<file path="config.mk">
export PLATFORM = ihp-sg13g2
export DESIGN_NAME = cd_7seg_scan_ctrl
export DESIGN_NICKNAME = d
export VERILOG_FILES = /design/src/rtl/cd_7seg_scan_ctrl.sv
export SDC_FILE = /design/constraint.sdc
export NUM_CORES = 1
export LEC_CHECK = 0
export BUFFER_PORTS_ARGS = -buffer_cell sg13g2_buf_1
export CORE_MARGIN = 20
export CORE_UTILIZATION = 50
export CTS_CLUSTER_SIZE = 5
export DETAILED_ROUTE_END_ITERATION = 6
export GPL_TIMING_DRIVEN = 0
export PLACE_DENSITY = 0.74
export SLEW_MARGIN = 10
export SYNTH_ARGS = -nofsm -noshare
export SYNTH_HDL_FRONTEND = slang
export SYNTH_SLANG_ARGS = --single-unit
export TNS_END_PERCENT = 10
</file>
<file path="constraint.sdc">
create_clock -name clk -period 1.4 [get_ports clk]
set_input_delay 0 -clock clk [delete_from_list [all_inputs] [get_ports clk]]
set_output_delay 0 -clock clk [all_outputs]
set_load 0.01 [all_outputs]
</file>
<file path="src/rtl/cd_7seg_scan_ctrl.sv">
// Time-multiplexed scan controller for a common-anode multi-digit 7-segment
// display. Drives one shared BCD decoder and one active-low anode at a time,
// with a double-buffered digit image swapped only at frame boundaries.
module cd_7seg_scan_ctrl #(
  parameter int unsigned NUM_DIGITS   = 4,
  parameter int unsigned DIGIT_CYCLES = 100000,
  parameter int unsigned BLANK_CYCLES = 1000,
  parameter int unsigned IDX_W        = 2
) (
  input  logic                    clk,
  input  logic                    rst_n,
  input  logic                    en,
  input  logic                    load,
  input  logic [4*NUM_DIGITS-1:0] digits,
  input  logic                    lzb,
  output logic [3:0]              bcd,
  output logic [NUM_DIGITS-1:0]   an_n,
  output logic [IDX_W-1:0]        digit_idx,
  output logic                    frame_tick,
  output logic                    pending
);

  localparam int unsigned IMG_W      = 4 * NUM_DIGITS;
  localparam int unsigned MAX_CYC    = (DIGIT_CYCLES > BLANK_CYCLES) ? DIGIT_CYCLES : BLANK_CYCLES;
  localparam int unsigned CNT_W      = $clog2(MAX_CYC + 1);
  localparam int unsigned BLANK_LAST = BLANK_CYCLES - 1;
  localparam int unsigned DIGIT_LAST = DIGIT_CYCLES - 1;
  localparam int unsigned LAST_IDX   = NUM_DIGITS - 1;

  typedef enum logic [1:0] {
    ST_OFF   = 2'd0,
    ST_BLANK = 2'd1,
    ST_DRIVE = 2'd2
  } state_e;

  state_e                  state_q, state_d;
  logic [CNT_W-1:0]        cnt_q, cnt_d;
  logic [IDX_W-1:0]        idx_q, idx_d;
  logic [IMG_W-1:0]        shadow_q, shadow_d;
  logic [IMG_W-1:0]        active_q, active_d;
  logic                    pending_q, pending_d;
  logic                    tick_q, tick_d;
  logic [NUM_DIGITS-1:0]   an_n_q, an_n_d;
  logic [3:0]              bcd_q, bcd_d;
  logic                    boundary_c;
  logic                    zero_run_c;
  logic [NUM_DIGITS-1:0]   sup_c;

  // State, counters, image buffers and registered outputs
  always_ff @(posedge clk or negedge rst_n) begin
    if (!rst_n) begin
      state_q   <= ST_OFF;
      cnt_q     <= '0;
      idx_q     <= '0;
      shadow_q  <= '0;
      active_q  <= '0;
      pending_q <= 1'b0;
      tick_q    <= 1'b0;
      an_n_q    <= '1;
      bcd_q     <= 4'd0;
    end else begin
      state_q   <= state_d;
      cnt_q     <= cnt_d;
      idx_q     <= idx_d;
      shadow_q  <= shadow_d;
      active_q  <= active_d;
      pending_q <= pending_d;
      tick_q    <= tick_d;
      an_n_q    <= an_n_d;
      bcd_q     <= bcd_d;
    end
  end

  // Next-state sequencing, buffer swap and output decode from next state
  always_comb begin
    state_d    = state_q;
    cnt_d      = cnt_q;
    idx_d      = idx_q;
    shadow_d   = shadow_q;
    active_d   = active_q;
    pending_d  = pending_q;
    boundary_c = 1'b0;
    tick_d     = 1'b0;
    an_n_d     = '1;
    bcd_d      = 4'd0;
    zero_run_c = lzb;
    sup_c      = '0;

    case (state_q)
      ST_OFF: begin
        cnt_d = '0;
        idx_d = '0;
        if (en) state_d = ST_BLANK;
      end
      ST_BLANK: begin
        if (cnt_q == CNT_W'(BLANK_LAST)) begin
          state_d = ST_DRIVE;
          cnt_d   = '0;
        end else begin
          cnt_d = cnt_q + CNT_W'(1);
        end
      end
      ST_DRIVE: begin
        if (cnt_q == CNT_W'(DIGIT_LAST)) begin
          state_d = ST_BLANK;
          cnt_d   = '0;
          if (idx_q == IDX_W'(LAST_IDX)) begin
            idx_d      = '0;
            boundary_c = 1'b1;
          end else begin
            idx_d = idx_q + IDX_W'(1);
          end
        end else begin
          cnt_d = cnt_q + CNT_W'(1);
        end
      end
      default: state_d = ST_OFF;
    endcase

    // Scan disable wins over everything and suppresses the frame boundary
    if (!en) begin
      state_d    = ST_OFF;
      cnt_d      = '0;
      idx_d      = '0;
      boundary_c = 1'b0;
    end

    tick_d = boundary_c;

    // Image update: direct in OFF or at a boundary, otherwise via shadow
    if ((state_q == ST_OFF) && load) begin
      shadow_d  = digits;
      active_d  = digits;
      pending_d = 1'b0;
    end else if (boundary_c) begin
      if (load) begin
        shadow_d = digits;
        active_d = digits;
      end else if (pending_q) begin
        active_d = shadow_q;
      end
      pending_d = 1'b0;
    end else if (load) begin
      shadow_d  = digits;
      pending_d = 1'b1;
    end

    // Leading-zero suppression, scanning down from the most significant digit
    for (int i = int'(LAST_IDX); i >= 1; i--) begin
      zero_run_c = zero_run_c && (active_d[4*i +: 4] == 4'd0);
      sup_c[i]   = zero_run_c;
    end

    // Outputs track the next state so registered outputs match state_q
    if (state_d != ST_OFF) begin
      for (int i = 0; i < int'(NUM_DIGITS); i++) begin
        if (idx_d == IDX_W'(i)) begin
          bcd_d = active_d[4*i +: 4];
          if ((state_d == ST_DRIVE) && !sup_c[i]) an_n_d[i] = 1'b0;
        end
      end
    end
  end

  assign bcd        = bcd_q;
  assign an_n       = an_n_q;
  assign digit_idx  = idx_q;
  assign frame_tick = tick_q;
  assign pending    = pending_q;

endmodule

</file>
==> impl_metrics.toml, run 1 <==
[outcome]
status = "finished with violations"
violations = "max-fanout violations, negative setup slack"

[sta]
tightest_slew_ps = 294.2
finalCritPeriodShare_pct = 123.8
hold_viol = 0
maxSlewHeadroom_pct = 88.27
final_max_slew_viol_count = 0
tns_ps = -2305
skew_ps = 10.87
rsz0062_at_grt = "yes"
hold_ws_ps = 47.16
drv_fanout = 1
finalSetupViolations = 14
clock.fmax_ghz = 0.5770
fin_ws_ps = -333.2
fin_crit_ps = 1733

[place]
io_buffers = 31
dpl_worst_slack_ps = -727.0
place_congestion = 0.4843
post-dp-hpwl_mm = 8.724

[final_layout]
drive_gt1_share_pct = 14.14
layout_commonest_cell = "buf_1"
layout_common_cells = "buf_1, dfrbpq_1, nand2_1"
area_delta_synth_final_pct = 26.59
final_util_pct = 66.16
nets = 503
fillCellCount = 565
antennaDiodeCount = 0

[worst_setup_path]
r2r_slack_ps = -330
cp.arrival_ps = 1940
cp_max_fo = 4
required_ps = 1600
endpoint_kind = "register"
start_kind = "register"
setup.worst_path.class = "register to register"

[floorplanning]
io_pins = 33
start_util_pct = 52.26
core_area_um2 = 11630
dieArea_um2 = 22580
die_h_um = 150.3
die_w_um = 150.3
rows = 28
n_tap_cell = 0

[clock_tree]
insertion_delay_ps = 340
clk_pin_slew_worst_paths_ps = 30
cts_sinks = 63
clockBufferDepth = 2
cts-root-buf = "buf_4"
htree_levels = 4
tritoncts = "done"
tritoncts.num_buffers = 17

[logic_synthesis]
synth_seq_cells = 63
synth_area_leader_cell = "dfrbpq_1"
ys.flop_type = "dfrbpq_1"
seq_area_frac_synth_pct = 50.76
ys_types = 33
synth.area.top_cells = "dfrbpq_1, mux2_1, o21ai_1"
yosysTopAreaCellShare_pct = 50.76
syn_nets = 379
synthCells = 358
avgSynthCellArea_um2 = 16.98
ys.warnings.count = 1
netlist_area_um2 = 6080

[hold_path]
hold_path.class = "input port to register"

[routing]
routed_wirelength_mm = 12.41
viasPerCell = 6.447
drt_iter0_markers = 179
wl_per_cell_um = 25.80
dr.pass1.iters = 4
drc_errors = 0
final_antenna_net_count = 0
vias = 3101

[pwr]
p_leak_uw = 0.3007
pwr_density_cell_nw_per_um2 = 555.5
ir_drop_uv = 5576

[grt]
antenna_found_initial = 0
grt_pass1_wl_mm = 19.16
groute.usage.overall_pct = 7.646
gr-total-overflow = 0
grt_pass1_vias = 3073
grt_max_degree = 17

[run]
cap_viol_max_count = 0
cells by family (layout without fill, tap and decap cells):
kind of cell | Yosys count | count (layout) | synth area share (%)
and+or+nand+nor | 170 | 170 | 25.43
AOI/OAI and AO/OA | 60 | 60 | 9.399
DFF | 63 | 63 | 50.76
xor gates and xnor gates | 10 | 10 | 2.387
buffers and inverters | 29 | 152 | 4.267
muxes | 26 | 26 | 7.759
cell usage after synthesis (5+ instances only):
cell type and number:
nand3_1 22, and2_1 10, o21ai_1 29, nand2_1 36
mux2_1 26, and3_1 5, inv_1 11, nor4_1 5
a21oi_1 23, buf_1 11, nand2b_1 19, nor2b_1 11
nor2_1 22, nor3_1 11, a21o_1 5, nand4_1 11
xnor2_1 6, or2_1 6, dfrbpq_1 63
sequential cells by signal, indices dropped and copies added, names as in the netlist:
name / count
an_n: 4
bcd: 4
shadow_q: 16
pending: 1
frame_tick: 1
digit_idx: 2
active_q: 16
cnt_q: 17
state_q: 2
through the flow:
stage	total power (µW)	std cells	cell area [µm²]
after floorplan	2778	358	6080
after global placement	2870	389	6305
after detailed placement	2888	416	6501
after CTS	4287	466	7472
after global routing	4398	481	7697
final	4276	481	7697
power breakdown:
group          switching (µW)  internal (µW)
combinational             176            163
sequential               27.2           2560
clock                     489            862
critical path, stage by stage, from the launching register on:
cell and delay [ps]:
dfrbpq_2 180, or4_1 280, or4_1 260, buf_2 110, nor3_2 150, mux2_1 160
nand4_1 100, buf_2 110, nor4_2 160, a21oi_1 90
worst paths after layout:
kind,start,end,cells after the start
setup / recovery,cnt_q[11],an_n[1],9
hold / removal,en,cnt_q[12],4
setup reg to reg,cnt_q[11],an_n[1],9
hold reg to reg,shadow_q[9],shadow_q[9],2
max in group asynchronous,rst_n,active_q[0],5
min in group asynchronous,rst_n,state_q[1],3
routing by layer:
layer | global-route usage, % | vias to the layer above | wire length (µm)
Metal5 | 0 | - | 0
Metal1 | - | 1546 | -
Metal3 | 12.09 | 129 | 5545
Metal2 | 19.28 | 1426 | 6180
Metal4 | 0.06233 | 0 | 686
final cells by class:
class	instances	area (µm²)	share of cell area [%]
inverter	11	59.88	0.7779
buffer	17	212.3	2.758
sequential	63	3101	40.29
clock buffer	17	391.9	5.092
multi-input combinational	266	2834	36.82
timing repair buffer	106	1092	14.19
clock inverter	1	5.443	0.07072
what timing repair did:
action                                 4_1_cts  5_1_grt
setup endpoints to repair                   29       32
setup buffers                               16       17
endpoints found under the hold margin       32        0
cloned                                       0        0
hold buffers                                17        0
gates resized for setup                     33       21
pin swaps                                   19       15
(Power assumes the default switching activity.)
==> run 2: changes to the inputs <==
--- a/config.mk
+++ b/config.mk
@@ -6,12 +6,14 @@
 export NUM_CORES = 1
 export LEC_CHECK = 0
 export BUFFER_PORTS_ARGS = -buffer_cell sg13g2_buf_1
+export CORE_ASPECT_RATIO = 1.25
 export CORE_MARGIN = 20
 export CORE_UTILIZATION = 50
 export CTS_CLUSTER_SIZE = 5
 export DETAILED_ROUTE_END_ITERATION = 6
 export GPL_TIMING_DRIVEN = 0
 export PLACE_DENSITY = 0.74
+export RECOVER_POWER = 50
 export SLEW_MARGIN = 10
 export SYNTH_ARGS = -nofsm -noshare
 export SYNTH_HDL_FRONTEND = slang
==> impl_metrics.toml, run 2 (synthesis results as in run 1) <==
[sta]
hold_ws_ps = 44.08
final_max_slew_viol_count = 0
skew_ps = 5.635
fin_ws_ps = -343.6
rsz0062_at_grt = "yes"
finalSetupViolations = 20
drv_fanout = 1
maxSlewHeadroom_pct = 89.55
clock.fmax_ghz = 0.5735
tightest_slew_ps = 262.1
finalCritPeriodShare_pct = 124.5
fin_crit_ps = 1744
hold_viol = 0

[routing]
wl_per_cell_um = 25.54
vias = 3098
routed_wirelength_mm = 12.18
drc_errors = 0
final_antenna_net_count = 0
drt_iter0_markers = 182
dr.pass1.iters = 4
viasPerCell = 6.495

[worst_setup_path]
cp_max_fo = 8
setup.worst_path.class = "register to register"
cp.depth = 11
critPathSlowestCell = "nor4_2"
cp_num_buf_inv = 4
endpoint_kind = "register"
crit_family = "simple AND/OR/NAND/NOR gates"
reg2reg_depth = 11
worst_path_largest_cell_delay_ps = 220
cp.arrival_ps = 1940
path_common_cell = "buf_16"
required_ps = 1600
start_kind = "register"
r2r_slack_ps = -340
crit_path_cell_trace = "buf_8 > nor2b_2 > and4_1 > nand4_1 > buf_4 > buf_16 > buf_16 > a221oi_1 > nand3_1 > nor4_2 > a21oi_1"

[grt]
grt_pass1_wl_mm = 19.40
antenna_found_initial = 0
grt_max_degree = 17
gr-total-overflow = 0
groute.usage.overall_pct = 7.739
grt_pass1_vias = 3068

[clock_tree]
clk_pin_slew_worst_paths_ps = 30
insertion_delay_ps = 330
tritoncts = "done"
tritoncts.num_buffers = 17
cts-root-buf = "buf_4"
cts_sinks = 63
clockBufferDepth = 2
htree_levels = 4

[pwr]
ir_drop_uv = 8277
power_uw = 4271
pwr_density_cell_nw_per_um2 = 560.0
p_leak_uw = 0.2989

[hold_path]
whs_path_depth = 4
hold_path.class = "input port to register"

[floorplanning]
die_h_um = 163.3
dieArea_um2 = 22640
core_area_um2 = 11530
n_tap_cell = 0
start_util_pct = 52.73
io_pins = 33
die_w_um = 138.6
rows = 31

[final_layout]
layout_common_cells = "buf_1, dfrbpq_1, nand2_1"
reg_top3 = "cnt_q x17, active_q x16, shadow_q x16"
largest_register_ffs = 17
top_register = "cnt_q"
area_delta_synth_final_pct = 25.43
antennaDiodeCount = 0
layout_commonest_cell = "buf_1"
drive_gt1_share_pct = 13.21
nets = 499

[place]
place_congestion = 0.4830
io_buffers = 31
post-dp-hpwl_mm = 8.796

[outcome]
violations = "max-fanout violations, negative setup slack"
status = "finished with violations"

[run]
cap_viol_max_count = 0
run 2: changes by cell type in the layout (fill, tap and decap cells not counted), moves of 3 or more:
cell	before	now
dlygate4sd3_1	17	20
nand2_2	5	2
nand2_1	31	34
buf_1	85	80
run 2: path summary, 6_finish.rpt:
path / to / start
max in group asynchronous: shadow_q[11] / rst_n
hold reg to reg: shadow_q[11] / shadow_q[11]
setup reg to reg: an_n[1] / state_q[1]
hold / removal: cnt_q[12] / en
setup / recovery: an_n[1] / state_q[1]
min in group asynchronous: state_q[0] / rst_n
run 2: cell type report:
cell class	count	area (µm²)
Sequential cell	63	3101
Clock buffer	17	391.9
Clock inverter	1	5.443
Buffer	16	183.3
Multi-Input combinational cell	266	2823
Timing Repair Buffer	103	1061
Inverter	11	59.88
Fill cell	552	3905
run 2: worst reg2reg max path, stage by stage, from the launching register on:
cell      delay, ps
dfrbpq_2        200
buf_8            80
nor2b_2         100
and4_1          140
nand4_1         140
buf_4           130
buf_16           80
buf_16           70
a221oi_1        190
nand3_1         160
nor4_2          220
a21oi_1         100
run 2: what timing repair did:
action | CTS | global route
setup buffers | 16 | 8
gates cloned | 0 | 0
hold endpoints to repair | 36 | 0
pin swaps | 16 | 17
hold buffers | 20 | 0
setup endpoints to repair | 29 | 28
gates resized for setup | 33 | 17
run 2: stage by stage:
step                std cells  TNS, ps  setup slack [ps]  instance area, µm²  utilization [%]
floorplan                 358   -243.3            -75.92                6080                -
global placement          389   -25160            -476.7                6305            54.68
detailed placement        417    -7563            -766.2                6508            56.44
CTS                       470    -1697            -326.2                7506            65.10
global route              477    -4440            -489.7                7626            66.14
finish                    477    -2456            -343.6                7626            66.14
run 2: report_power, final:
part	switching (µW)	internal, µW
Clock	485	861
Sequential	25.9	2560
Combinational	174	166
run 2: per-layer routing:
metal | share of wire, % | vias up | GRT usage, % | wire, µm
Metal5 | 0.28 | - | 0 | 34
Metal1 | - | 1536 | - | -
Metal4 | 7.7 | 4 | 0.5434 | 940
Metal3 | 43 | 145 | 11.26 | 5225
Metal2 | 49 | 1413 | 20.48 | 5985
==> run 3: changes to the inputs <==
==> constraint.sdc (replaced) <==
create_clock -name clk -period 1.6 [get_ports clk]
set_input_delay 0 -clock clk [delete_from_list [all_inputs] [get_ports clk]]
set_output_delay 0 -clock clk [all_outputs]
set_load 0.01 [all_outputs]
==> impl_metrics.toml, run 3 (synthesis results as in run 1) <==
[pwr]
p_sw_uw = 624.4
internal-power_uw = 3141
seqPwrFrac_pct = 60.0
p_leak_uw = 0.2944
pwr_density_cell_nw_per_um2 = 490.2
p_clk_share_pct = 31.8
power_frac_comb_pct = 8.2
p_sw_share_pct = 16.58
ir_drop_uv = 6557

[final_layout]
drive_gt1_share_pct = 12.45
seqCellArea_um2 = 3101
multi_input_area_um2 = 2798
area_delta_synth_final_pct = 26.32
fin_area_um2 = 7680
fillCellCount = 549
final_cells = 490
largest_register_ffs = 17
top_register = "cnt_q"
antennaDiodeCount = 0
reg_top3 = "cnt_q x17, active_q x16, shadow_q x16"
nets = 512
layout_commonest_cell = "buf_1"
layout_common_cells = "buf_1, dfrbpq_1, nand2_1"
final_util_pct = 66.61

[sta]
rsz0062_at_grt = "yes"
final_max_slew_viol_count = 0
hold_ws_ps = 95.97
skew_ps = 3.721
finalCritPeriodShare_pct = 112.0
clock.fmax_ghz = 0.5581
fin_ws_ps = -191.8
fin_crit_ps = 1792
maxSlewHeadroom_pct = 89.63
tightest_slew_ps = 260.1
finalSetupViolations = 7
hold_viol = 0
drv_fanout = 1

[routing]
routed_wirelength_mm = 12.94
viasPerCell = 6.429
drt_iter0_markers = 254
dr.pass1.iters = 4
vias = 3150
drc_errors = 0
final_antenna_net_count = 0
wl_per_cell_um = 26.41

[place]
io_buffers = 31
place_congestion = 0.4876
post-dp-hpwl_mm = 8.960
postPlaceCellArea_um2 = 6501
dp.cells = 416

[worst_setup_path]
r2r_slack_ps = -190
cp_max_fo = 7
r2r-end = "an_n[1]"
required_ps = 1800
worstReg2RegStart = "cnt_q[11]"
setup.worst_path.class = "register to register"
cp.depth = 10
reg2reg_depth = 10
endpoint_kind = "register"
worst_path_largest_cell_delay_ps = 280
cp_num_buf_inv = 3
crit_path_cell_trace = "or4_1 > nor2_2 > nand4_1 > buf_4 > buf_16 > buf_1 > mux2_1 > nand4_1 > nor4_2 > a21oi_1"
critPathSlowestCell = "or4_1"
crit_family = "simple AND/OR/NAND/NOR gates"
cp.arrival_ps = 2000
start_kind = "register"
path_common_cell = "nand4_1"

[outcome]
violations = "max-fanout violations, negative setup slack"
status = "finished with violations"

[grt]
grt_pass1_vias = 3127
antenna_found_initial = 0
groute.usage.overall_pct = 8.024
grt_pass1_wl_mm = 20.12
grt_max_degree = 17
gr-total-overflow = 0

[hold_path]
min-delay-start = "load"
hold_path.class = "input port to register"
whs_path_depth = 4
hold-path-endpoint = "pending"

[clock_tree]
cts_sinks = 63
clk_pin_slew_worst_paths_ps = 30
clockBufferDepth = 2
tritoncts = "done"
insertion_delay_ps = 330
cts-root-buf = "buf_4"
tritoncts.num_buffers = 17
htree_levels = 4

[floorplanning]
die_h_um = 163.3
core_area_um2 = 11530
die_w_um = 138.6
io_pins = 33
rows = 31
n_tap_cell = 0
start_util_pct = 52.73
dieArea_um2 = 22640

[run]
cap_viol_max_count = 0
## run 3: worst max-delay path by stage
| stage | from | end | slack, ps |
|---|---|---|---|
| 2_1_floorplan | state_q[1] | an_n[1] | 60 |
| 3_3_place_gp | cnt_q[0] | an_n[1] | -310 |
| 3_5_place_dp | state_q[1] | an_n[1] | -630 |
| 4_1_cts | cnt_q[12] | an_n[1] | -110 |
| 5_1_grt | cnt_q[0] | an_n[1] | -310 |
| 6_report | cnt_q[11] | an_n[1] | -190 |
## run 3: power by group through the flow
stage                     Clock [µW]  Combinational [µW]  Sequential [µW]
after floorplan                    0                 154             2280
after CTS                       1220                 296             2260
final                           1200                 308             2260
after global placement             0                 231             2280
after global routing            1280                 337             2260
after detailed placement           0                 251             2280
## run 3: stage by stage
| stage | setup TNS [ps] | worst slack [ps] | total power [µW] |
|---|---|---|---|
| global route | -1649 | -313.6 | 3881 |
| floorplan | 0 | 62.90 | 2430 |
| CTS | -325.8 | -106.5 | 3773 |
| global placement | -10150 | -310.0 | 2513 |
| finish | -632.4 | -191.8 | 3765 |
| detailed placement | -4332 | -631.2 | 2530 |
## run 3: cell type report
| type | instances | area share [%] |
|---|---|---|
| Buffer | 16 | 2.079 |
| Clock buffer | 17 | 5.103 |
| Clock inverter | 1 | 0.07087 |
| Inverter | 11 | 0.7796 |
| Multi-Input combinational cell | 266 | 36.43 |
| Sequential cell | 63 | 40.37 |
| Timing Repair Buffer | 116 | 15.17 |
## run 3: repair_timing
item / CTS / global route
hold buffers: 18 / 0
gates resized for setup: 35 / 14
setup endpoints to repair: 18 / 10
pin swaps: 17 / 15
endpoints found under the hold margin: 34 / 0
setup buffers: 25 / 15
## run 3: tightest hold or removal path, stage by stage
cell and delay, ps:
buf_1 70, buf_1 150, nor2_1 110, nor3_1 60
## run 3: layer usage
layer / routed length (µm) / GRT usage [%]
Metal4: 947 / 0.6270
Metal2: 6575 / 21.13
Metal5: 0 / 0
Metal3: 5416 / 11.71
